The PDK used here is ASAP7 with modified .lib files: the timing, capacitance and power values were changed, while the .lef, .gds and wire RC files are unchanged. All results below are for the modified .lib, and differ from what the original PDK gives.

**src/rtl/backdoor_spi_pkg.sv**
```systemverilog
// Shared types and default widths for the backdoor bus controller.
package backdoor_spi_pkg;

    localparam int BD_REG_ADDR_W     = 4;
    localparam int BD_MOD_SEL_W      = 3;
    localparam int BD_ADDRESS_WIDTH  = 8;
    localparam int BD_DATA_WIDTH     = 32;
    localparam int BD_NUM_MODULES    = 8;
    localparam int BD_TIMEOUT_CYCLES = 16;

    typedef enum logic [2:0] {
        ST_IDLE,
        ST_WAIT_DATA,
        ST_RD_REQ,
        ST_WR_REQ,
        ST_DONE
    } bd_state_e;

endpackage

```
**src/rtl/backdoor_bus_timeout.sv**
```systemverilog
// Request watchdog: counts cycles without ack and flags expiry at LIMIT.
module backdoor_bus_timeout #(
    parameter int LIMIT = 16
) (
    input  logic clk,
    input  logic rst_n,
    input  logic clear,
    input  logic enable,
    output logic expired
);

    localparam int CNT_W = $clog2(LIMIT + 1);

    logic [CNT_W-1:0] count;

    assign expired = (count == CNT_W'(LIMIT));

    always_ff @(posedge clk) begin
        if (!rst_n) begin
            count <= '0;
        end else if (clear) begin
            count <= '0;
        end else if (enable && !expired) begin
            count <= count + 1'b1;
        end
    end

endmodule

```
**src/rtl/backdoor_bus_ctrl.sv**
```systemverilog
// Backdoor SPI to submodule bus sequencer: one read or write per SPI frame.
// Optional ack watchdog enabled by defining BACKDOOR_BUS_CTRL_TIMEOUT_EN.
module backdoor_bus_ctrl
    import backdoor_spi_pkg::*;
#(
    parameter int ADDRESS_WIDTH  = BD_ADDRESS_WIDTH,
    parameter int DATA_WIDTH     = BD_DATA_WIDTH,
    parameter int NUM_MODULES    = BD_NUM_MODULES,
    parameter int TIMEOUT_CYCLES = BD_TIMEOUT_CYCLES
) (
    input  logic                              i_SYSCLK,
    input  logic                              i_RST_N,
    input  logic                              i_ADDR_VALID,
    input  logic                              i_READ,
    input  logic [ADDRESS_WIDTH-2:0]          i_ADDR,
    input  logic [DATA_WIDTH-1:0]             i_DATA_IN,
    input  logic                              i_DOUT_VALID,
    input  logic [NUM_MODULES-1:0]            i_MOD_ACK,
    input  logic [NUM_MODULES*DATA_WIDTH-1:0] i_MOD_RDATA,
    output logic [NUM_MODULES-1:0]            o_MOD_SEL,
    output logic                              o_RD_EN,
    output logic                              o_WR_EN,
    output logic [BD_REG_ADDR_W-1:0]          o_REG_ADDR,
    output logic [DATA_WIDTH-1:0]             o_WDATA,
    output logic [DATA_WIDTH-1:0]             o_DATA_OUT,
    output logic                              o_BUSY,
    output logic                              o_ERR
);

    localparam int SEL_SPAN = 1 << BD_MOD_SEL_W;

    bd_state_e               state, next_state;
    logic                    valid_q;
    logic [BD_MOD_SEL_W-1:0] mod_idx;
    logic [SEL_SPAN-1:0]     ack_ext;
    logic                    ack_hit, timeout, capture, bad_mod, in_req;
    logic [DATA_WIDTH-1:0]   rdata_sel;

    assign in_req  = (state == ST_RD_REQ) || (state == ST_WR_REQ);
    assign capture = (state == ST_IDLE) && i_ADDR_VALID && !valid_q;
    assign bad_mod = int'(i_ADDR[BD_MOD_SEL_W-1:0]) >= NUM_MODULES;
    assign o_BUSY  = (state != ST_IDLE);

    // Widen the ack vector so the 3-bit index is always in range.
    always_comb begin
        ack_ext = '0;
        ack_ext[NUM_MODULES-1:0] = i_MOD_ACK;
        ack_hit = ack_ext[mod_idx];
        rdata_sel = '0;
        o_MOD_SEL = '0;
        for (int unsigned k = 0; k < NUM_MODULES; k++) begin
            if (mod_idx == BD_MOD_SEL_W'(k)) begin
                rdata_sel    = i_MOD_RDATA[k*DATA_WIDTH +: DATA_WIDTH];
                o_MOD_SEL[k] = o_RD_EN || o_WR_EN;
            end
        end
    end

`ifdef BACKDOOR_BUS_CTRL_TIMEOUT_EN
    backdoor_bus_timeout #(
        .LIMIT(TIMEOUT_CYCLES)
    ) u_timeout (
        .clk    (i_SYSCLK),
        .rst_n  (i_RST_N),
        .clear  (!in_req),
        .enable (in_req && !ack_hit),
        .expired(timeout)
    );
`else
    assign timeout = 1'b0;
`endif

    always_ff @(posedge i_SYSCLK) begin
        if (!i_RST_N) state <= ST_IDLE;
        else          state <= next_state;
    end

    // Ack outranks timeout and abort; abort only matters once nothing else fired.
    always_comb begin
        next_state = state;
        unique case (state)
            ST_IDLE: begin
                if (capture) begin
                    if (bad_mod)     next_state = ST_DONE;
                    else if (i_READ) next_state = ST_RD_REQ;
                    else             next_state = ST_WAIT_DATA;
                end
            end
            ST_WAIT_DATA: begin
                if (!i_ADDR_VALID)     next_state = ST_IDLE;
                else if (i_DOUT_VALID) next_state = ST_WR_REQ;
            end
            ST_RD_REQ, ST_WR_REQ: begin
                if (ack_hit || timeout) next_state = ST_DONE;
                else if (!i_ADDR_VALID) next_state = ST_IDLE;
            end
            ST_DONE: begin
                if (!i_ADDR_VALID) next_state = ST_IDLE;
            end
            default: next_state = ST_IDLE;
        endcase
    end

    always_ff @(posedge i_SYSCLK) begin
        if (!i_RST_N) begin
            valid_q    <= 1'b0;
            mod_idx    <= '0;
            o_REG_ADDR <= '0;
            o_RD_EN    <= 1'b0;
            o_WR_EN    <= 1'b0;
            o_WDATA    <= '0;
            o_DATA_OUT <= '0;
            o_ERR      <= 1'b0;
        end else begin
            valid_q <= i_ADDR_VALID;
            // Requests track "still in the request state next cycle", giving a one-cycle lag.
            o_RD_EN <= (state == ST_RD_REQ) && (next_state == ST_RD_REQ);
            o_WR_EN <= (state == ST_WR_REQ) && (next_state == ST_WR_REQ);
            if (capture) begin
                o_REG_ADDR <= i_ADDR[BD_MOD_SEL_W +: BD_REG_ADDR_W];
                mod_idx    <= i_ADDR[BD_MOD_SEL_W-1:0];
                o_ERR      <= bad_mod;
                if (bad_mod) o_DATA_OUT <= '0;
            end
            if ((state == ST_WAIT_DATA) && (next_state == ST_WR_REQ)) begin
                o_WDATA <= i_DATA_IN;
            end
            if ((state == ST_RD_REQ) && ack_hit) begin
                o_DATA_OUT <= rdata_sel;
            end else if (in_req && !ack_hit && timeout) begin
                o_ERR <= 1'b1;
                if (state == ST_RD_REQ) o_DATA_OUT <= '0;
            end
        end
    end

endmodule

```
**config.mk**
```make
export PLATFORM = asap7
export DESIGN_NAME = backdoor_bus_ctrl
export DESIGN_NICKNAME = d
export VERILOG_FILES = /design/src/rtl/backdoor_spi_pkg.sv /design/src/rtl/backdoor_bus_timeout.sv /design/src/rtl/backdoor_bus_ctrl.sv
export SDC_FILE = /design/constraint.sdc
export NUM_CORES = 1
export LEC_CHECK = 0
export ABC_AREA = 0
export BC_NLDM_LIB_FILES = /design/modified/asap7sc7p5t_AO_RVT_FF_nldm_211120.lib /design/modified/asap7sc7p5t_INVBUF_RVT_FF_nldm_220122.lib /design/modified/asap7sc7p5t_OA_RVT_FF_nldm_211120.lib /design/modified/asap7sc7p5t_SIMPLE_RVT_FF_nldm_211120.lib /design/modified/asap7sc7p5t_SEQ_RVT_FF_nldm_220123.lib
export BUFFER_PORTS_ARGS = -buffer_cell BUFx2_ASAP7_75t_R
export CAP_MARGIN = 5
export CORE_MARGIN = 1
export CORE_UTILIZATION = 36
export CORNER = BC
export CTS_CLUSTER_DIAMETER = 15
export DETAILED_ROUTE_END_ITERATION = 10
export GPL_TIMING_DRIVEN = 0
export PLACE_DENSITY = 0.67
export SETUP_SLACK_MARGIN = 50.0
export SYNTH_ARGS = -nofsm -noshare
export SYNTH_HDL_FRONTEND = slang
export SYNTH_SLANG_ARGS = --single-unit
```
**constraint.sdc**
```tcl
# times in ps, capacitances in fF
create_clock -name i_SYSCLK -period 200 [get_ports i_SYSCLK]
set_input_delay 20 -clock i_SYSCLK [delete_from_list [all_inputs] [get_ports i_SYSCLK]]
set_output_delay 20 -clock i_SYSCLK [all_outputs]
set_load 10 [all_outputs]
```
**asap7_excerpts/config.mk**
```make
# Excerpt of asap7/config.mk
# A value set with ?= is a default, which the design's own settings replace.
export DONT_USE_CELLS          = *x1p*_ASAP7* *xp*_ASAP7*
export DONT_USE_CELLS          += SDF* ICG*
export IO_PLACER_H             ?= M4
export IO_PLACER_V             ?= M5
export PLACE_DENSITY ?= 0.60
export MIN_ROUTING_LAYER       ?= M2
export MIN_CLK_ROUTING_LAYER   ?= M4
export MAX_ROUTING_LAYER       ?= M7
```
**asap7_excerpts/tech.lef**
```lef
# Excerpt of asap7/lef/asap7_tech_1x_201209.lef
LAYER M1
  TYPE ROUTING ;
  DIRECTION VERTICAL ;
  PITCH 0.036 ;
  WIDTH 0.018 ;
END M1
LAYER M2
  TYPE ROUTING ;
  DIRECTION HORIZONTAL ;
  WIDTH 0.018 ;
  PITCH 0.045 0.036 ;
END M2
LAYER M3
  TYPE ROUTING ;
  DIRECTION VERTICAL ;
  PITCH 0.036 ;
  WIDTH 0.018 ;
END M3
LAYER M4
  TYPE ROUTING ;
  DIRECTION HORIZONTAL ;
  PITCH 0.048 ;
  WIDTH 0.024 ;
END M4
LAYER M5
  TYPE ROUTING ;
  DIRECTION VERTICAL ;
  PITCH 0.048 ;
  WIDTH 0.024 ;
END M5
LAYER M6
  TYPE ROUTING ;
  DIRECTION HORIZONTAL ;
  PITCH 0.064 ;
  WIDTH 0.032 ;
END M6
LAYER M7
  TYPE ROUTING ;
  DIRECTION VERTICAL ;
  PITCH 0.064 ;
  WIDTH 0.032 ;
  TYPE ROUTING ;
  DIRECTION VERTICAL ;
END M7
# Excerpt of asap7/lef/asap7sc7p5t_28_R_1x_220121a.lef
SITE asap7sc7p5t
  CLASS CORE ;
  SIZE 0.054 BY 0.270 ;
END asap7sc7p5t
```
**asap7_excerpts/setRC.tcl**
```tcl
# Excerpt of asap7/setRC.tcl
# Resistance in kohm and capacitance in fF, per um of wire. Final timing uses extracted values instead.
set_layer_rc -layer M2 -resistance 4.62311E-02 -capacitance 1.84542E-01
set_layer_rc -layer M3 -resistance 3.63251E-02 -capacitance 1.53955E-01
set_layer_rc -layer M4 -resistance 2.03083E-02 -capacitance 1.89434E-01
set_layer_rc -layer M5 -resistance 1.93005E-02 -capacitance 1.71593E-01
set_layer_rc -layer M6 -resistance 1.18619E-02 -capacitance 1.76146E-01
set_layer_rc -layer M7 -resistance 1.25311E-02 -capacitance 1.47030E-01
set_wire_rc -signal -resistance 3.23151E-02 -capacitance 1.73323E-01
set_wire_rc -clock -resistance 5.13971E-02 -capacitance 1.44549E-01
```
**asap7_excerpts/modified/cells.lib**
```liberty
/* modified .lib: these are not the original PDK's values */
/* Excerpt of the modified library that the flow read. It holds, for a selection of cell families,
   the type with the most instances after synthesis of the first run. Some cells of the worst setup
   path after synthesis of the first run are included. Delay tables are given for some arcs of that
   path, cut to the rows and columns near its slews and loads. Further tables are examples, with
   their first few index points only. Units and nominal conditions, the same in each file, are given
   once. Other cells, attributes and tables are omitted. */
/* /design/modified/asap7sc7p5t_AO_RVT_FF_nldm_211120.lib (modified) */
library (asap7sc7p5t_AO_RVT_FF_nldm_211120) {
  delay_model : table_lookup;
  capacitive_load_unit (1,ff);
  leakage_power_unit : "1pW";
  time_unit : "1ps";
  voltage_unit : "1V";
  nom_voltage : 0.77;
  lu_table_template (delay_template_7x7_x1) {
    variable_1 : input_net_transition;
    variable_2 : total_output_net_capacitance;
  }
  power_lut_template (power_template_7x7_x1) {
    variable_1 : input_transition_time;
    variable_2 : total_output_net_capacitance;
  }
  cell (AO21x1_ASAP7_75t_R) {
    area : 0.08748;
    leakage_power () {
      value : 86.1159;
    }
    pin (Y) {
      direction : output;
      function : "(A1 * A2) + (B)";
      timing () {
        related_pin : "A1";
        timing_sense : positive_unate;
        timing_type : combinational;
        cell_rise (delay_template_7x7_x1) {
          index_1 ("5, 10");
          index_2 ("0.72, 1.44");
          values ( \
            "10.0905, 11.952", \
            "10.809, 12.6735" \
          );
        }
      }
      internal_power () {
        related_pin : "B";
        when : "(!A1 * !A2)";
        rise_power (power_template_7x7_x1) {
          index_1 ("5, 10");
          index_2 ("0.72, 1.44");
          values ( \
            "0.129546, 0.13564", \
            "0.123325, 0.12834" \
          );
        }
      }
    }
    pin (A1) {
      direction : input;
      capacitance : 0.620008;
      rise_capacitance : 0.620008;
      fall_capacitance : 0.611597;
    }
    pin (A2) {
      direction : input;
      capacitance : 0.634173;
      rise_capacitance : 0.634173;
      fall_capacitance : 0.634001;
    }
    pin (B) {
      direction : input;
      capacitance : 0.634463;
      rise_capacitance : 0.626818;
      fall_capacitance : 0.634463;
    }
  }
}
/* /design/modified/asap7sc7p5t_INVBUF_RVT_FF_nldm_220122.lib (modified) */
library (asap7sc7p5t_INVBUF_RVT_FF_nldm_211120) {
  lu_table_template (delay_template_7x7_x1) {
    variable_1 : input_net_transition;
    variable_2 : total_output_net_capacitance;
  }
  cell (BUFx2_ASAP7_75t_R) {
    area : 0.0729;
    leakage_power () {
      value : 82.6297;
    }
    pin (Y) {
      direction : output;
      function : "A";
      timing () {
        related_pin : "A";
        timing_sense : positive_unate;
        timing_type : combinational;
        cell_rise (delay_template_7x7_x1) {
          index_1 ("10, 20, 40");
          index_2 ("5.76, 11.52");
          values ( \
            "16.4205, 22.5498", \
            "18.5598, 24.6882", \
            "21.5597, 27.7465" \
          );
        }
      }
    }
    pin (A) {
      direction : input;
      capacitance : 0.478945;
      rise_capacitance : 0.478945;
      fall_capacitance : 0.478666;
    }
  }
  cell (BUFx3_ASAP7_75t_R) {
    area : 0.08748;
    pin (Y) {
      direction : output;
      function : "A";
      timing () {
        related_pin : "A";
        timing_sense : positive_unate;
        timing_type : combinational;
        cell_rise (delay_template_7x7_x1) {
          index_1 ("10, 20");
          index_2 ("5.76, 11.52");
          values ( \
            "13.9549, 18.1475", \
            "16.1116, 20.2702" \
          );
        }
      }
    }
    pin (A) {
      direction : input;
      capacitance : 0.575616;
      rise_capacitance : 0.575494;
      fall_capacitance : 0.575616;
    }
  }
  cell (INVx1_ASAP7_75t_R) {
    area : 0.04374;
    leakage_power () {
      value : 23.8098;
    }
    pin (Y) {
      direction : output;
      function : "!A";
      timing () {
        related_pin : "A";
        timing_sense : negative_unate;
        timing_type : combinational;
        cell_rise (delay_template_7x7_x1) {
          index_1 ("5, 10");
          index_2 ("0.72, 1.44, 2.88");
          values ( \
            "4.37585, 6.03971, 9.29781", \
            "5.62111, 7.45655, 10.7" \
          );
        }
      }
    }
    pin (A) {
      direction : input;
      capacitance : 0.827296;
      rise_capacitance : 0.82725;
      fall_capacitance : 0.827296;
    }
  }
}
/* /design/modified/asap7sc7p5t_OA_RVT_FF_nldm_211120.lib (modified) */
library (asap7sc7p5t_OA_RVT_FF_nldm_211120) {
  lu_table_template (delay_template_7x7_x1) {
    variable_1 : input_net_transition;
    variable_2 : total_output_net_capacitance;
  }
  power_lut_template (power_template_7x7_x1) {
    variable_1 : input_transition_time;
    variable_2 : total_output_net_capacitance;
  }
  cell (OA211x2_ASAP7_75t_R) {
    area : 0.11664;
    leakage_power () {
      value : 128.548;
    }
    pin (Y) {
      direction : output;
      function : "(A1 * B * C) + (A2 * B * C)";
      timing () {
        related_pin : "A1";
        timing_sense : positive_unate;
        timing_type : combinational;
        cell_rise (delay_template_7x7_x1) {
          index_1 ("5, 10");
          index_2 ("1.44, 2.88");
          values ( \
            "11.4218, 13.1237", \
            "12.2594, 13.9048" \
          );
        }
      }
      internal_power () {
        related_pin : "C";
        when : "(!A1 * A2 * B)";
        rise_power (power_template_7x7_x1) {
          index_1 ("5, 10, 20");
          index_2 ("1.44, 2.88");
          values ( \
            "0.266058, 0.273013", \
            "0.263591, 0.270311", \
            "0.260528, 0.266206" \
          );
        }
      }
    }
    pin (A1) {
      direction : input;
      capacitance : 0.622341;
      rise_capacitance : 0.617135;
      fall_capacitance : 0.622341;
    }
    pin (A2) {
      direction : input;
      capacitance : 0.655982;
      rise_capacitance : 0.655577;
      fall_capacitance : 0.655982;
    }
    pin (B) {
      direction : input;
      capacitance : 0.50257;
      rise_capacitance : 0.50257;
      fall_capacitance : 0.494835;
    }
    pin (C) {
      direction : input;
      capacitance : 0.51435;
      rise_capacitance : 0.51435;
      fall_capacitance : 0.505013;
    }
  }
}
/* /design/modified/asap7sc7p5t_SIMPLE_RVT_FF_nldm_211120.lib (modified) */
library (asap7sc7p5t_SIMPLE_RVT_FF_nldm_250407) {
  lu_table_template (delay_template_7x7) {
    variable_1 : input_net_transition;
    variable_2 : total_output_net_capacitance;
  }
  cell (AND2x2_ASAP7_75t_R) {
    area : 0.08748;
    cell_leakage_power : 50.2642;
    leakage_power () {
      value : 50.2642;
    }
    pin (Y) {
      direction : output;
      function : "(A * B)";
    }
    pin (A) {
      direction : input;
      capacitance : 0.639046;
      rise_capacitance : 0.639046;
      fall_capacitance : 0.626287;
    }
    pin (B) {
      direction : input;
      capacitance : 0.652022;
      rise_capacitance : 0.651037;
      fall_capacitance : 0.652022;
    }
  }
  cell (AND3x1_ASAP7_75t_R) {
    area : 0.08748;
    pin (Y) {
      direction : output;
      function : "(A * B * C)";
      timing () {
        related_pin : "A";
        timing_sense : positive_unate;
        timing_type : combinational;
        cell_rise (delay_template_7x7) {
          index_1 ("10, 20");
          index_2 ("5.76, 11.52");
          values ( \
            "29.7654, 43.8063", \
            "32.1178, 46.1724" \
          );
        }
      }
    }
    pin (A) {
      direction : input;
      capacitance : 0.738254;
      rise_capacitance : 0.737237;
      fall_capacitance : 0.738254;
    }
    pin (B) {
      direction : input;
      capacitance : 0.692065;
      rise_capacitance : 0.692065;
      fall_capacitance : 0.679442;
    }
    pin (C) {
      direction : input;
      capacitance : 0.729321;
      rise_capacitance : 0.729321;
      fall_capacitance : 0.71583;
    }
  }
  cell (NAND2x1_ASAP7_75t_R) {
    area : 0.08748;
    cell_leakage_power : 89.0878;
    leakage_power () {
      value : 89.0878;
    }
    pin (Y) {
      direction : output;
      function : "(!A) + (!B)";
      timing () {
        related_pin : "A";
        timing_sense : negative_unate;
        timing_type : combinational;
        cell_rise (delay_template_7x7) {
          index_1 ("5, 10, 20");
          index_2 ("0.72, 1.44");
          values ( \
            "4.57541, 5.75675", \
            "5.54245, 6.73084", \
            "7.25364, 8.66763" \
          );
        }
      }
    }
    pin (A) {
      direction : input;
      capacitance : 1.24083;
      rise_capacitance : 1.24083;
      fall_capacitance : 1.20211;
    }
    pin (B) {
      direction : input;
      capacitance : 1.24263;
      rise_capacitance : 1.24078;
      fall_capacitance : 1.24263;
    }
  }
  cell (NOR2x1_ASAP7_75t_R) {
    area : 0.08748;
    cell_leakage_power : 38.992;
    leakage_power () {
      value : 38.992;
    }
    pin (Y) {
      direction : output;
      function : "(!A * !B)";
      timing () {
        related_pin : "A";
        timing_sense : negative_unate;
        timing_type : combinational;
        cell_rise (delay_template_7x7) {
          index_1 ("5, 10");
          index_2 ("0.72, 1.44");
          values ( \
            "5.83477, 7.45926", \
            "6.88282, 8.55916" \
          );
        }
      }
    }
    pin (A) {
      direction : input;
      capacitance : 1.00228;
      rise_capacitance : 0.96853;
      fall_capacitance : 1.00228;
    }
    pin (B) {
      direction : input;
      capacitance : 1.01585;
      rise_capacitance : 1.01585;
      fall_capacitance : 1.01405;
    }
  }
  cell (OR3x1_ASAP7_75t_R) {
    area : 0.08748;
    cell_leakage_power : 44.4121;
    leakage_power () {
      value : 44.4121;
    }
    pin (Y) {
      direction : output;
      function : "(A) + (B) + (C)";
      timing () {
        related_pin : "A";
        timing_sense : positive_unate;
        timing_type : combinational;
        cell_rise (delay_template_7x7) {
          index_1 ("5, 10, 20");
          index_2 ("0.72, 1.44");
          values ( \
            "6.59045, 7.96363", \
            "7.51885, 8.89376", \
            "8.78698, 10.1817" \
          );
        }
      }
    }
    pin (A) {
      direction : input;
      capacitance : 0.62101;
      rise_capacitance : 0.62101;
      fall_capacitance : 0.619844;
    }
    pin (B) {
      direction : input;
      capacitance : 0.582528;
      rise_capacitance : 0.571387;
      fall_capacitance : 0.582528;
    }
    pin (C) {
      direction : input;
      capacitance : 0.613955;
      rise_capacitance : 0.601505;
      fall_capacitance : 0.613955;
    }
  }
  cell (TIELOx1_ASAP7_75t_R) {
    area : 0.04374;
    cell_leakage_power : 1.39527;
    leakage_power () {
      value : 1.39527;
    }
    pin (L) {
      direction : output;
      function : "0";
    }
  }
}
/* /design/modified/asap7sc7p5t_SEQ_RVT_FF_nldm_220123.lib (modified) */
library (asap7sc7p5t_SEQ_RVT_FF_nldm_220123) {
  lu_table_template (delay_template_7x7) {
    variable_1 : input_net_transition;
    variable_2 : total_output_net_capacitance;
  }
  power_lut_template (passive_power_template_7x1) {
    variable_1 : input_transition_time;
  }
  cell (DFFHQNx1_ASAP7_75t_R) {
    area : 0.2916;
    leakage_power () {
      value : 111.517;
    }
    pin (QN) {
      direction : output;
      function : "IQN";
      timing () {
        related_pin : "CLK";
        timing_sense : non_unate;
        timing_type : rising_edge;
        cell_rise (delay_template_7x7) {
          index_1 ("5, 10");
          index_2 ("0.72, 1.44, 2.88");
          values ( \
            "23.6284, 25.9603, 29.773", \
            "24.7295, 27.0335, 30.8505" \
          );
        }
      }
    }
    pin (CLK) {
      direction : input;
      capacitance : 0.443708;
      rise_capacitance : 0.439832;
      fall_capacitance : 0.443708;
      internal_power () {
        when : "(!D * !QN)";
        fall_power (passive_power_template_7x1) {
          index_1 ("5, 10, 20");
          values ( \
            "0.481759, 0.47787, 0.474409" \
          );
        }
      }
    }
    pin (D) {
      direction : input;
      capacitance : 0.528147;
      rise_capacitance : 0.528147;
      fall_capacitance : 0.526368;
    }
    ff (IQN,IQNN) {
      clocked_on : "CLK";
      next_state : "!D";
    }
  }
}
```
The following results are with the modified .lib, not the original.
* Word level (Yosys, flattened, before mapping)
Cells that the tools add are included.
** Word-level totals
- Register bits :: 77
- Latch bits :: 0
- Memory bits (writable) :: 0
- Bits in read-only memories :: 0
- Input bits :: 308
- Output and inout port bits :: 80
- Word-level logic and storage cells :: 60
- Memories kept :: 0
** Cells by class
- Add/sub/neg operators :: 0
- Multipliers :: 0
- Divide/modulo/power cells :: 0
- Magnitude comparators :: 1
- Equal/unequal tests :: 13
- Shift-type cells :: 0
- Muxes and demuxes :: 26
- Bitwise operators :: 0
- Reductions and logical operators :: 12
** Operators with widths (number)
- $mux W32 :: 9
- $eq A3 B2 Y1 const B :: 6
- $eq A3 B3 Y1 const B :: 5
- $mux W3 :: 5
- $pmux W3 S4 :: 1
- $mux W1 :: 9
- $eq A3 B1 Y1 const B :: 2
- $logic_and A1 B1 Y1 :: 6
- $logic_not A3 Y1 :: 2
- $lt A3 B4 Y1 const B :: 1
- $bmux W1 S3 :: 1
- $reduce_bool A3 Y1 :: 1
- $mux W2 :: 1
- $reduce_or A2 Y1 :: 1
- $logic_not A1 Y1 :: 1
- $logic_or A1 B1 Y1 :: 1

* Depth between registers and ports, before layout
Gate-level depths: netlist of the first run.
- Word-level depth :: 10
- Depth in mapped cells :: 9

* Worst setup path before layout of the first run
Ideal clock, no wire load.
- Kind :: reg2out
- Start point :: register mod_idx[1]
- End point :: output o_MOD_SEL[5]
- Arrival :: 141.0 ps
- Required time :: 180.0 ps
- Setup slack :: 39.0 ps
- Cell stages (with the launch flop) :: 6
- Cell sequence :: DFFHQNx1 -> BUFx3 -> BUFx2 -> BUFx2 -> BUFx2 -> AND3x1
** On the way
- Longest elaborated chain between the ends :: 2
** Ends and longest elaborated chain
- start, declared :: line backdoor_bus_ctrl.sv:34 : logic [BD_MOD_SEL_W-1:0] mod_idx;
- start signal, assigned :: line backdoor_bus_ctrl.sv:121 : mod_idx <= i_ADDR[BD_MOD_SEL_W-1:0];
- $eq A3 B3 Y1 :: line backdoor_bus_ctrl.sv:52 : if (mod_idx == BD_MOD_SEL_W'(k)) begin
- $mux W1 :: line backdoor_bus_ctrl.sv:52
- end, declared :: line backdoor_bus_ctrl.sv:20 : output logic [NUM_MODULES-1:0] o_MOD_SEL,
Every way passes these cells.

* Worst setup path after layout of the first run
- Start point :: register mod_idx[1]
- End point :: output o_MOD_SEL[0]
** On the way
- Longest elaborated chain between the ends :: 2
** Ends and longest elaborated chain (line)
- $logic_not A3 Y1 :: backdoor_bus_ctrl.sv:52
- $mux W1 :: backdoor_bus_ctrl.sv:52
Every way passes these cells.

* The excerpt's cells in the synthesized netlist of the first run
** Instances and area
- AO21x1 :: number 107, total area 9.360 µm²
- AND2x2 :: number 93, total area 8.136 µm²
- INVx1 :: number 81, total area 3.543 µm²
- DFFHQNx1 :: number 77, total area 22.453 µm²
- OA211x2 :: number 72, total area 8.398 µm²
- BUFx2 :: number 67, total area 4.884 µm²
- AND3x1 :: number 28, total area 2.449 µm²
- OR3x1 :: number 14, total area 1.225 µm²
- NAND2x1 :: number 6, total area 0.525 µm²
- NOR2x1 :: number 5, total area 0.437 µm²
- BUFx3 :: number 2, total area 0.175 µm²
- TIELOx1 :: number 1, total area 0.044 µm²
- types not in the excerpt (19) :: number 158, total area 23.911 µm²
- all cells :: number 711, total area 85.541 µm²

* Worst setup path after synthesis of the first run, arc by arc
Ideal clock, no wire load.
** Start of the path
- Kind :: reg2out
- Launch clock arrival :: 0.0 ps
** Arc by arc
- DFFHQNx1 :: arc CLK->QN, edges rise->rise, input slew 0.0 ps, load capacitance 2.67 fF, cell delay 28.1 ps
- BUFx3 :: arc A->Y, edges rise->rise, input slew 17.2 ps, load capacitance 6.65 fF, cell delay 16.2 ps
- BUFx2 :: arc A->Y, edges rise->rise, input slew 13.1 ps, load capacitance 6.75 fF, cell delay 18.1 ps
- BUFx2 :: arc A->Y, edges rise->rise, input slew 18.1 ps, load capacitance 6.10 fF, cell delay 18.5 ps
- BUFx2 :: arc A->Y, edges rise->rise, input slew 16.7 ps, load capacitance 6.24 fF, cell delay 18.4 ps
- AND3x1 :: arc A->Y, edges rise->rise, input slew 17.0 ps, load capacitance 10.00 fF, cell delay 41.7 ps
** At the end point
- Arrival :: 141.0 ps
- Required time :: 180.0 ps
- Setup slack :: 39.0 ps

The following results are with the modified .lib, not the original.
==> summary.md, run 1 <==
| Metric | Value |
|---|---|
| Max-Cap Viols | `0` |
| RSZ-0062 raised after global routing | `yes` |
| Buffers on Ports | `386` |
| Worst slack, placed | `24.3 ps` |
| Die Ht | `17.4 um` |
| Seq/Total Area, Yosys | `26.2%` |
| Hold Path Class | `in2reg` |
| Most frequent cells in the layout | `BUFx2 (456), AO21x1 (107), AND2x2 (90)` |
| CP Launch Type | `flop` |
| Synth unique cells | `31` |
| Clock Path Buffers | `2` |
| Max Fanout on Critical Path | `10` |
| Power, Total | `2.02 mW` |
| CTS sink cnt | `77` |
| GRT overflow | `0` |
| Core area | `232 um2` |
| Wl on M2 | `1150 um` |
| Clock Pin Slew Worst Setup and Hold Paths | `14 ps` |
| Nets@finish | `1493` |
| Hold Vio Cnt, Final | `0` |
| Global Route Usage Sum | `14.2%` |
| M4 WL | `652 um` |
| Worst EP required | `180 ps` |
| DR vias/cell | `7.39` |
| Total length of routed wires | `3680 um` |
| Syn-to-layout area delta | `51.8%` |
| Leakage power | `81.5 nW` |
| Synth Net Count | `1019` |
| Final setup violation count | `0` |
| Most frequent CP cell | `BUFx6f` |
| F_max | `5950 MHz` |
| CTS Root Cell | `BUFx4` |
| Setup TNS after final layout | `0 ps` |
| Max-Slew Margin vs Limit | `87.4%` |
| Synth warn | `1` |
| I/O pin count | `388` |
| Drt pass-1 iters | `4` |
| DRC Markers | `0` |
| Crit path arrival time | `148 ps` |
| Kind of critical path | `reg2out` |
| CP cell instances | `BUFx6f -> BUFx6f -> AND3x4 -> AND2x2 -> BUFx6f` |
| Vias in the first global route | `9019` |
| Fin. max-slew vios | `0` |
| HPWL Detailed | `2990 um` |
| Clock skew | `2.42 ps` |
| Final worst setup slack | `31.9 ps` |
| H-tree levels | `3` |
| CTS tree | `built` |
| Final GP Congestion | `0.606` |
| Period minus WS final | `168 ps` |
| CP max stage cell | `DFFHQNx2` |
| Cell count after synthesis | `711` |
| Most common cell after layout, fill and taps aside | `BUFx2` |
| #FFs+latches synth | `77` |
| Share of layout cells above drive strength 1 | `66.3%` |
| Filler cell count | `1287` |
| Diode count | `0` |
| Number of CTS-inserted buffers | `9` |
| Actual slew at the worst max-slew pin | `40.2 ps` |
| Period utilisation layout | `84.0%` |
| M3 routed WL | `1630 um` |
| Full die area | `303 um2` |
| First-pass GRT wire length | `5210 um` |
| Clk Latency, worst-skew pair | `36 ps` |
| Post-route ant nets | `0` |
| Power Density | `15600 nW/um2` |
| Status | `complete, no violations` |
| Crit path capture type | `output pin` |
| DR vias | `9623` |
| Largest net degree at the start of global routing | `14` |
| Worst path max stage delay | `36 ps` |
| Starting DRT DRC Count | `262` |
| Uppermost layer routed | `M5` |
| Mapped Avg Cell Area | `0.120 um2` |
| Initial Util | `36.9%` |
| Synthesized area | `85.5 um2` |
| Worst VDD drop | `11800 uV` |
| Die X | `17.4 um` |
| FP Rows | `56` |
| Wire per inst | `2.82 um` |
sequential cells by signal (all words and copies together), names as in the netlist:
| signal | cells |
|---|---|
| mod_idx | 3 |
| o_WR_EN | 1 |
| valid_q | 1 |
| o_RD_EN | 1 |
| o_REG_ADDR | 4 |
| state | 3 |
| o_DATA_OUT | 32 |
| o_WDATA | 32 |
layer usage:
metal / track usage (%) / vias up
M1: - / 3578
M3: 27.5 / 974
M7: 0 / -
M6: 0 / 0
M4: 9.25 / 207
M2: 27.3 / 4864
M5: 5.58 / 0
final cells by class:
class                   instances  area, um2  area share [%]
multi-input cells             476       54.3            41.9
flip-flops and latches         77       22.5            17.3
plain buffers                  76       8.30            6.39
well taps                     112       3.27            2.52
clock buffers                  13       2.14            1.65
inverters                      81       3.65            2.81
clock inverters                 3      0.175           0.135
tie cells                       1     0.0437          0.0337
repair buffers                463       35.4            27.3
cell usage after synthesis:
library cell | number | area share [%]
NOR2x1 | 5 | 0.51
OAI21x1 | 2 | 0.27
OA21x2 | 3 | 0.36
BUFx2 | 67 | 5.7
AO32x1 | 34 | 4.6
AOI221x1 | 1 | 0.24
BUFx4f | 1 | 0.14
TIELOx1 | 1 | 0.051
AOI211x1 | 4 | 0.82
AO21x1 | 107 | 11
DFFHQNx1 | 77 | 26
AO22x1 | 13 | 2.0
AND2x2 | 93 | 9.5
OR2x2 | 9 | 0.92
BUFx3 | 2 | 0.20
NAND2x1 | 6 | 0.61
AO33x2 | 1 | 0.17
AO222x2 | 10 | 2.0
AND3x1 | 28 | 2.9
AO211x2 | 1 | 0.27
BUFx6f | 6 | 1.0
AND4x1 | 6 | 0.72
AOI21x1 | 2 | 0.27
INVx1 | 81 | 4.1
AO221x1 | 28 | 4.8
OA211x2 | 72 | 9.8
OR3x1 | 14 | 1.4
AO31x2 | 28 | 7.6
AND2x4 | 1 | 0.17
OR4x1 | 4 | 0.48
OA31x2 | 4 | 1.0
where the power goes:
group          leakage, nW  internal (mW)  switching, mW  total (mW)
Sequential            9.39          0.412         0.0116       0.423
Clock                 1.89          0.349          0.193       0.541
Combinational         70.2          0.575          0.484        1.06
Total                 81.5           1.34          0.688        2.02
worst paths after layout:
check                                     from              to  slack, ps  depth (start not counted)
worst max-delay path                mod_idx[1]    o_MOD_SEL[0]         32                          5
worst min-delay path                    i_READ        state[0]          4                          3
worst max register to register      mod_idx[1]  o_DATA_OUT[31]         32                          9
worst min register to register  o_DATA_OUT[14]  o_DATA_OUT[14]         33                          2
per-stage QoR:
step	hold WS, ps	instance area [um2]	cells	util, %
2_1_floorplan	25.2	85.6	711	-
3_3_place_gp	32.9	117	1209	50.5
3_5_place_dp	33.0	117	1209	50.5
4_1_cts	0.603	129	1294	55.5
5_1_grt	1.84	130	1302	56.0
6_report	3.83	130	1302	56.0
critical path: cells and delay by family (launching register included):
family / cells / cell delay [ps]
DFF: 1 / 36
buffers and inverters: 3 / 38
and+or+nand+nor: 2 / 33
logic make-up (layout without fill, tap and decap cells):
kind of cell	Yosys count	in the layout	synth area share, %
AOI/OAI and AO/OA	310	310	45.3
and+or+nand+nor	166	166	17.2
buffers and inverters	157	636	11.2
DFF	77	77	26.2
other	1	1	0.0511
what timing repair did:
item	CTS	global route
setup buffers	33	7
setup endpoints to repair	41	42
pin swaps	7	1
gates resized for setup	116	11
hold endpoints to repair	33	1
hold buffers	33	1
gates cloned	3	0
Power figures use the tool's default switching activity.
==> inputs of run 2 (changes only) <==
- PLACE_DENSITY: 0.67 -> 0.7
- clock period: 200 -> 147 ps (I/O delays scaled with it)
The following results are with the modified .lib, not the original.
==> summary.md, run 2 (synthesis results as in run 1) <==
| Metric | Value |
|---|---|
| Post-route ant nets | `0 (unchanged)` |
| Global Route Usage Sum | `15.3% (was 14.2%)` |
| Critical Path Source | `mod_idx[1] (unchanged)` |
| Buffers on Ports | `386 (unchanged)` |
| Wire per inst | `2.78 um (was 2.82 um)` |
| Status | `complete, but fails checks (was complete, no violations)` |
| Actual slew at the worst max-slew pin | `61.2 ps (was 40.2 ps)` |
| Max-Slew Margin vs Limit | `80.9% (was 87.4%)` |
| Die X | `17.4 um (unchanged)` |
| Number of CTS-inserted buffers | `9 (unchanged)` |
| Reg2Reg Launch Point | `mod_idx[1] (unchanged)` |
| Share of layout cells above drive strength 1 | `71.2% (was 66.3%)` |
| Max-Cap Viols | `0 (unchanged)` |
| CTS Root Cell | `BUFx4 (unchanged)` |
| Full die area | `303 um2 (unchanged)` |
| RSZ-0062 raised after global routing | `yes (unchanged)` |
| Setup TNS after final layout | `-663 ps (was 0 ps)` |
| Hold Slack | `1.96 ps (was 3.83 ps)` |
| GRT overflow | `0 (unchanged)` |
| Fin. max-slew vios | `0 (unchanged)` |
| Biggest regs | `o_DATA_OUT: 32 flops, o_WDATA: 32 flops, o_REG_ADDR: 4 flops (unchanged)` |
| CTS sink cnt | `77 (unchanged)` |
| Die Ht | `17.4 um (unchanged)` |
| Worst slack, placed | `-21.0 ps (was 24.3 ps)` |
| Initial Util | `36.9% (unchanged)` |
| DR vias/cell | `7.19 (was 7.39)` |
| Clock skew | `3.28 ps (was 2.42 ps)` |
| Period utilisation layout | `113%` |
| Clock Pin Slew Worst Setup and Hold Paths | `14 ps (about the same)` |
| First-pass GRT wire length | `5640 um (was 5210 um)` |
| Clk Latency, worst-skew pair | `37 ps (was 36 ps)` |
| I/O pin count | `388 (unchanged)` |
| CTS tree | `built (unchanged)` |
| HPWL Detailed | `2990 um (about the same)` |
| Most frequent cells in the layout | `BUFx2 (414), BUFx3 (141), BUFx6f (116) (was BUFx2 (456), AO21x1 (107), AND2x2 (90))` |
| Worst VDD drop | `13300 uV (was 11800 uV)` |
| Final setup violation count | `45 (was 0)` |
| Max Fanout on Critical Path | `10 (unchanged)` |
| Drt pass-1 iters | `4 (unchanged)` |
| DR vias | `10500 (was 9623)` |
| Kind of critical path | `reg2reg (was reg2out)` |
| Failing checks | `negative setup slack` |
| Diode count | `0 (unchanged)` |
| Total length of routed wires | `4060 um (was 3680 um)` |
| Clock Path Buffers | `2 (unchanged)` |
| Syn-to-layout area delta | `78.8% (was 51.8%)` |
| Core area | `232 um2 (unchanged)` |
| Leakage power | `109 nW (was 81.5 nW)` |
| DRC Markers | `0 (unchanged)` |
| Power, Total | `3.18 mW (was 2.02 mW)` |
| Largest net degree at the start of global routing | `14 (unchanged)` |
| Starting DRT DRC Count | `255 (was 262)` |
| Most common cell after layout, fill and taps aside | `BUFx2 (unchanged)` |
| Worst EP required | `180 ps (about the same)` |
| FP Rows | `56 (unchanged)` |
| Nets@finish | `1649 (was 1493)` |
| F_max | `6010 MHz` |
| Crit path arrival time | `200 ps (was 148 ps)` |
| Hold Path Class | `in2reg (unchanged)` |
| CP Launch Type | `flop (unchanged)` |
| Period minus WS final | `166 ps` |
| Worst min-delay path startpoint | `i_ADDR_VALID (was i_READ)` |
| Hold Vio Cnt, Final | `0 (unchanged)` |
| Vias in the first global route | `9727 (was 9019)` |
| Final worst setup slack | `-19.4 ps (was 31.9 ps)` |
| H-tree levels | `3 (unchanged)` |
| Crit path capture type | `flop (was output pin)` |
| Power Density | `20800 nW/um2 (was 15600 nW/um2)` |
| Final GP Congestion | `0.605 (was 0.606)` |
[run 2: cell types whose count changed in the layout (fill, tap and decap cells not counted), sizes merged]
cell	previous run	this run
BUF	552	710
INV	84	82
[run 2: where the power goes]
part	switching [mW]	internal, mW	leakage [nW]
Sequential	0.0159	0.560	9.39
Clock	0.270	0.632	2.49
Combinational	0.709	0.991	97.2
Total	0.995	2.18	109
[run 2: repair_timing]
action,4_1_cts,5_1_grt
setup buffers,110,42
gates cloned,6,1
hold endpoints to repair,34,7
gates resized for setup,346,12
setup endpoints to repair,155,155
pin swaps,17,10
hold buffers,67,7
[run 2: path summary, 6_finish.rpt]
path	endpoint	slack, ps	cells after the start
worst max-delay path	o_DATA_OUT[17]	-19	11
worst min-delay path	state[2]	2	3
worst max register to register	o_DATA_OUT[17]	-19	11
worst min register to register	o_DATA_OUT[14]	34	2
[run 2: worst max-delay path, cell delays in order (launching register included)]
cell and delay, ps:
DFFHQNx1 31, BUFx6f 12, BUFx12f 10, BUFx6f 10
NAND2x1 3, OA211x2 16, AO221x1 19, BUFx6f 10
OR3x1 13, BUFx6f 11, BUFx12f 10, OA211x2 13
[run 2: layout make-up]
class	count	area [um2]
tap	112	3.27
buffer	76	9.65
timing repair buffer	619	55.5
inverter	81	3.78
clock inverter	1	0.0583
tie	1	0.0437
sequential	77	22.5
multi-input combinational	476	55.4
clock buffer	15	2.81
fill	1229	78.9
[run 2: stage by stage]
stage               cells  util [%]  cell area, um2
floorplan             711         -            88.5
global placement     1209      51.7             120
detailed placement   1209      51.7             120
CTS                  1408      63.9             148
global route         1458      66.0             153
finish               1458      66.0             153
[run 2: routing by layer]
layer | GRT usage [%] | vias up | wire length (um)
M2 | 29.2 | 5358 | 1250
M6 | 0 | 0 | 0
M3 | 31.5 | 1011 | 1920
M1 | - | 3890 | -
M5 | 5.11 | 0 | 229
M7 | 0 | - | 0
M4 | 9.05 | 221 | 654
==> inputs of run 3 (changes only) <==
- CORE_ASPECT_RATIO: unset -> 2
The following results are with the modified .lib, not the original.
==> summary.md, run 3 (synthesis results as in run 1) <==
| Metric | Value |
|---|---|
| CTS sink cnt | `77 (unchanged)` |
| Drt pass-1 iters | `6 (was 4)` |
| Starting DRT DRC Count | `184 (was 255)` |
| M4 Usage GRT | `5.74% (was 9.05%)` |
| Worst reg-to-reg setup slack | `-11 ps (was -19 ps)` |
| Actual slew at the worst max-slew pin | `64.4 ps (was 61.2 ps)` |
| GRT overflow | `0 (unchanged)` |
| Buffers on Ports | `386 (unchanged)` |
| M3 routed WL | `1960 um (was 1920 um)` |
| Max Fanout on Critical Path | `7 (was 10)` |
| H-tree levels | `3 (unchanged)` |
| Initial Util | `36.5% (was 36.9%)` |
| Final setup violation count | `42 (was 45)` |
| Placed cell area | `121 um2 (was 120 um2)` |
| Hold Slack | `3.12 ps (was 1.96 ps)` |
| Failing checks | `negative setup slack (unchanged)` |
| Worst VDD drop | `13800 uV (was 13300 uV)` |
| HPWL Detailed | `3040 um (was 2990 um)` |
| CP cell instances | `BUFx6f -> AND2x4 -> OA211x2 -> AO221x1 -> BUFx6f -> OR3x1 -> BUFx6f -> BUFx12f -> OA211x2 (was BUFx6f -> BUFx12f -> BUFx6f -> NAND2x1 -> OA211x2 -> AO221x1 -> BUFx6f -> OR3x1 -> BUFx6f -> BUFx12f -> OA211x2)` |
| Biggest regs | `o_DATA_OUT: 32 flops, o_WDATA: 32 flops, o_REG_ADDR: 4 flops (unchanged)` |
| Reg2reg end | `o_DATA_OUT[1] (was o_DATA_OUT[17])` |
| Leakage power | `100 nW (was 109 nW)` |
| Max-Slew Margin vs Limit | `79.9% (was 80.9%)` |
| Final GP Congestion | `0.594 (was 0.605)` |
| Core area | `234 um2 (was 232 um2)` |
| DR vias | `9677 (was 10500)` |
| Final instance area | `145 um2 (was 153 um2)` |
| Die X | `12.9 um (was 17.4 um)` |
| Vias in the first global route | `9519 (was 9727)` |
| M4 WL | `420 um (was 654 um)` |
| Period minus WS final | `158 ps (was 166 ps)` |
| Wire per inst | `2.76 um (was 2.78 um)` |
| Logic pwr share | `55.4% (was 53.5%)` |
| Nets@finish | `1535 (was 1649)` |
| Clock Pin Slew Worst Setup and Hold Paths | `9 ps (was 14 ps)` |
| Worst path max stage delay | `25 ps (was 31 ps)` |
| Clock skew | `1.70 ps (was 3.28 ps)` |
| Hold Vio Cnt, Final | `0 (unchanged)` |
| Full die area | `307 um2 (was 303 um2)` |
| Filler cell count | `1263 (was 1229)` |
| Worst reg2reg path depth | `9 (was 11)` |
| Clk Latency, worst-skew pair | `31 ps (was 37 ps)` |
| Post-route ant nets | `0 (unchanged)` |
| Fin util | `61.7% (was 66.0%)` |
| Syn-to-layout area delta | `69.1% (was 78.8%)` |
| Crit path to | `o_DATA_OUT[1] (was o_DATA_OUT[17])` |
| Critical Path Source | `mod_idx[0] (was mod_idx[1])` |
| Setup TNS after final layout | `-344 ps (was -663 ps)` |
| WP depth | `9 (was 11)` |
| CP max stage cell | `DFFHQNx1 (unchanged)` |
| GR Util M2 | `23.9% (was 29.2%)` |
| CP Launch Type | `flop (unchanged)` |
| Crit path arrival time | `185 ps (was 200 ps)` |
| DRC Markers | `0 (unchanged)` |
| CTS tree | `built (unchanged)` |
| Seq pwr share | `19.9% (was 18.1%)` |
| Most frequent CP cell | `BUFx6f (unchanged)` |
| Worst min-delay path startpoint | `i_ADDR_VALID (unchanged)` |
| First-pass GRT wire length | `5360 um (was 5640 um)` |
| Largest net degree at the start of global routing | `12 (was 14)` |
| GRT M3 Usage | `32.7% (was 31.5%)` |
| F_max | `6350 MHz (was 6010 MHz)` |
| Delay-heaviest family, CP | `compound AO/OA/AOI/OAI gates (was buffers and inverters)` |
| Total length of routed wires | `3850 um (was 4060 um)` |
| Reg2Reg Launch Point | `mod_idx[0] (was mod_idx[1])` |
| Net Sw Frac | `32.9% (was 31.3%)` |
| Power Density | `20200 nW/um2 (was 20800 nW/um2)` |
| Clk pwr share | `24.7% (was 28.4%)` |
| Kind of critical path | `reg2reg (unchanged)` |
| Most frequent cells in the layout | `BUFx2 (370), AO21x1 (107), BUFx6f (106) (was BUFx2 (414), BUFx3 (141), BUFx6f (116))` |
| FP Rows | `80 (was 56)` |
| Final worst setup slack | `-10.6 ps (was -19.4 ps)` |
| Worst slack, placed | `-20.9 ps (was -21.0 ps)` |
| GRT Max-Usage Layer | `M3 (unchanged)` |
| Buf/Inv on CP | `4 (was 6)` |
| Most common cell after layout, fill and taps aside | `BUFx2 (unchanged)` |
| Clock Path Buffers | `2 (unchanged)` |
| Global Route Usage Sum | `14.5% (was 15.3%)` |
| Hold Path Class | `in2reg (unchanged)` |
| RSZ-0062 raised after global routing | `yes (unchanged)` |
| Crit path capture type | `flop (unchanged)` |
| Status | `complete, but fails checks (unchanged)` |
| Max-Cap Viols | `0 (unchanged)` |
| Share of layout cells above drive strength 1 | `69.3% (was 71.2%)` |
| Period utilisation layout | `107% (was 113%)` |
| P_sw | `0.961 mW (was 0.995 mW)` |
| Worst EP required | `175 ps (was 180 ps)` |
| Number of CTS-inserted buffers | `9 (unchanged)` |
| Fin. max-slew vios | `0 (unchanged)` |
| Wl on M2 | `1090 um (was 1250 um)` |
| Die Ht | `23.8 um (was 17.4 um)` |
| CTS Root Cell | `BUFx8 (was BUFx4)` |
| DR vias/cell | `6.95 (was 7.19)` |
| Internal | `1.96 mW (was 2.18 mW)` |
| Diode count | `0 (unchanged)` |
| I/O pin count | `388 (unchanged)` |
==> run 3: per-layer routing <==
metal	share of wire, %	vias up
M1	-	3662
M7	0.026	-
M3	51	800
M5	9.7	4
M6	0	2
M4	11	242
M2	28	4967
==> run 3: area by class of cell <==
| cell class | count | area [um2] | area share, % |
|---|---|---|---|
| clock buffer | 16 | 2.33 | 1.61 |
| tie | 1 | 0.0437 | 0.0302 |
| sequential | 77 | 22.5 | 15.5 |
| tap | 160 | 4.67 | 3.23 |
| inverter | 81 | 3.91 | 2.70 |
| multi-input combinational | 476 | 55.4 | 38.3 |
| buffer | 76 | 9.93 | 6.86 |
| timing repair buffer | 505 | 45.9 | 31.7 |
==> run 3: stage by stage <==
stage	total power, mW	instances
2_1_floorplan	1.51	711
3_3_place_gp	1.88	1257
3_5_place_dp	1.89	1257
4_1_cts	2.84	1368
5_1_grt	2.99	1392
6_report	2.92	1392
==> run 3: how the worst min path moves through the flow <==
stage,endpoint,slack [ps],depth (start not counted)
6_report,valid_q,3,2
5_1_grt,valid_q,2,2
4_1_cts,valid_q,2,2
3_5_place_dp,o_WDATA[14],29,2
3_3_place_gp,o_WDATA[28],29,2
2_1_floorplan,valid_q,20,1
==> run 3: power by group through the flow <==
stage,clock network [mW],registers [mW],logic [mW]
detailed placement,0,0.592,1.30
global placement,0,0.592,1.29
global route,0.747,0.582,1.66
finish,0.723,0.581,1.62
CTS,0.723,0.580,1.54
floorplan,0,0.591,0.921
==> run 3: repair_timing <==
item | in CTS | in global routing
setup endpoints to repair | 155 | 153
gates resized for setup | 272 | 98
gates cloned | 9 | 1
pin swaps | 39 | 22
setup buffers | 53 | 23
hold endpoints to repair | 33 | 0
hold buffers | 33 | 0
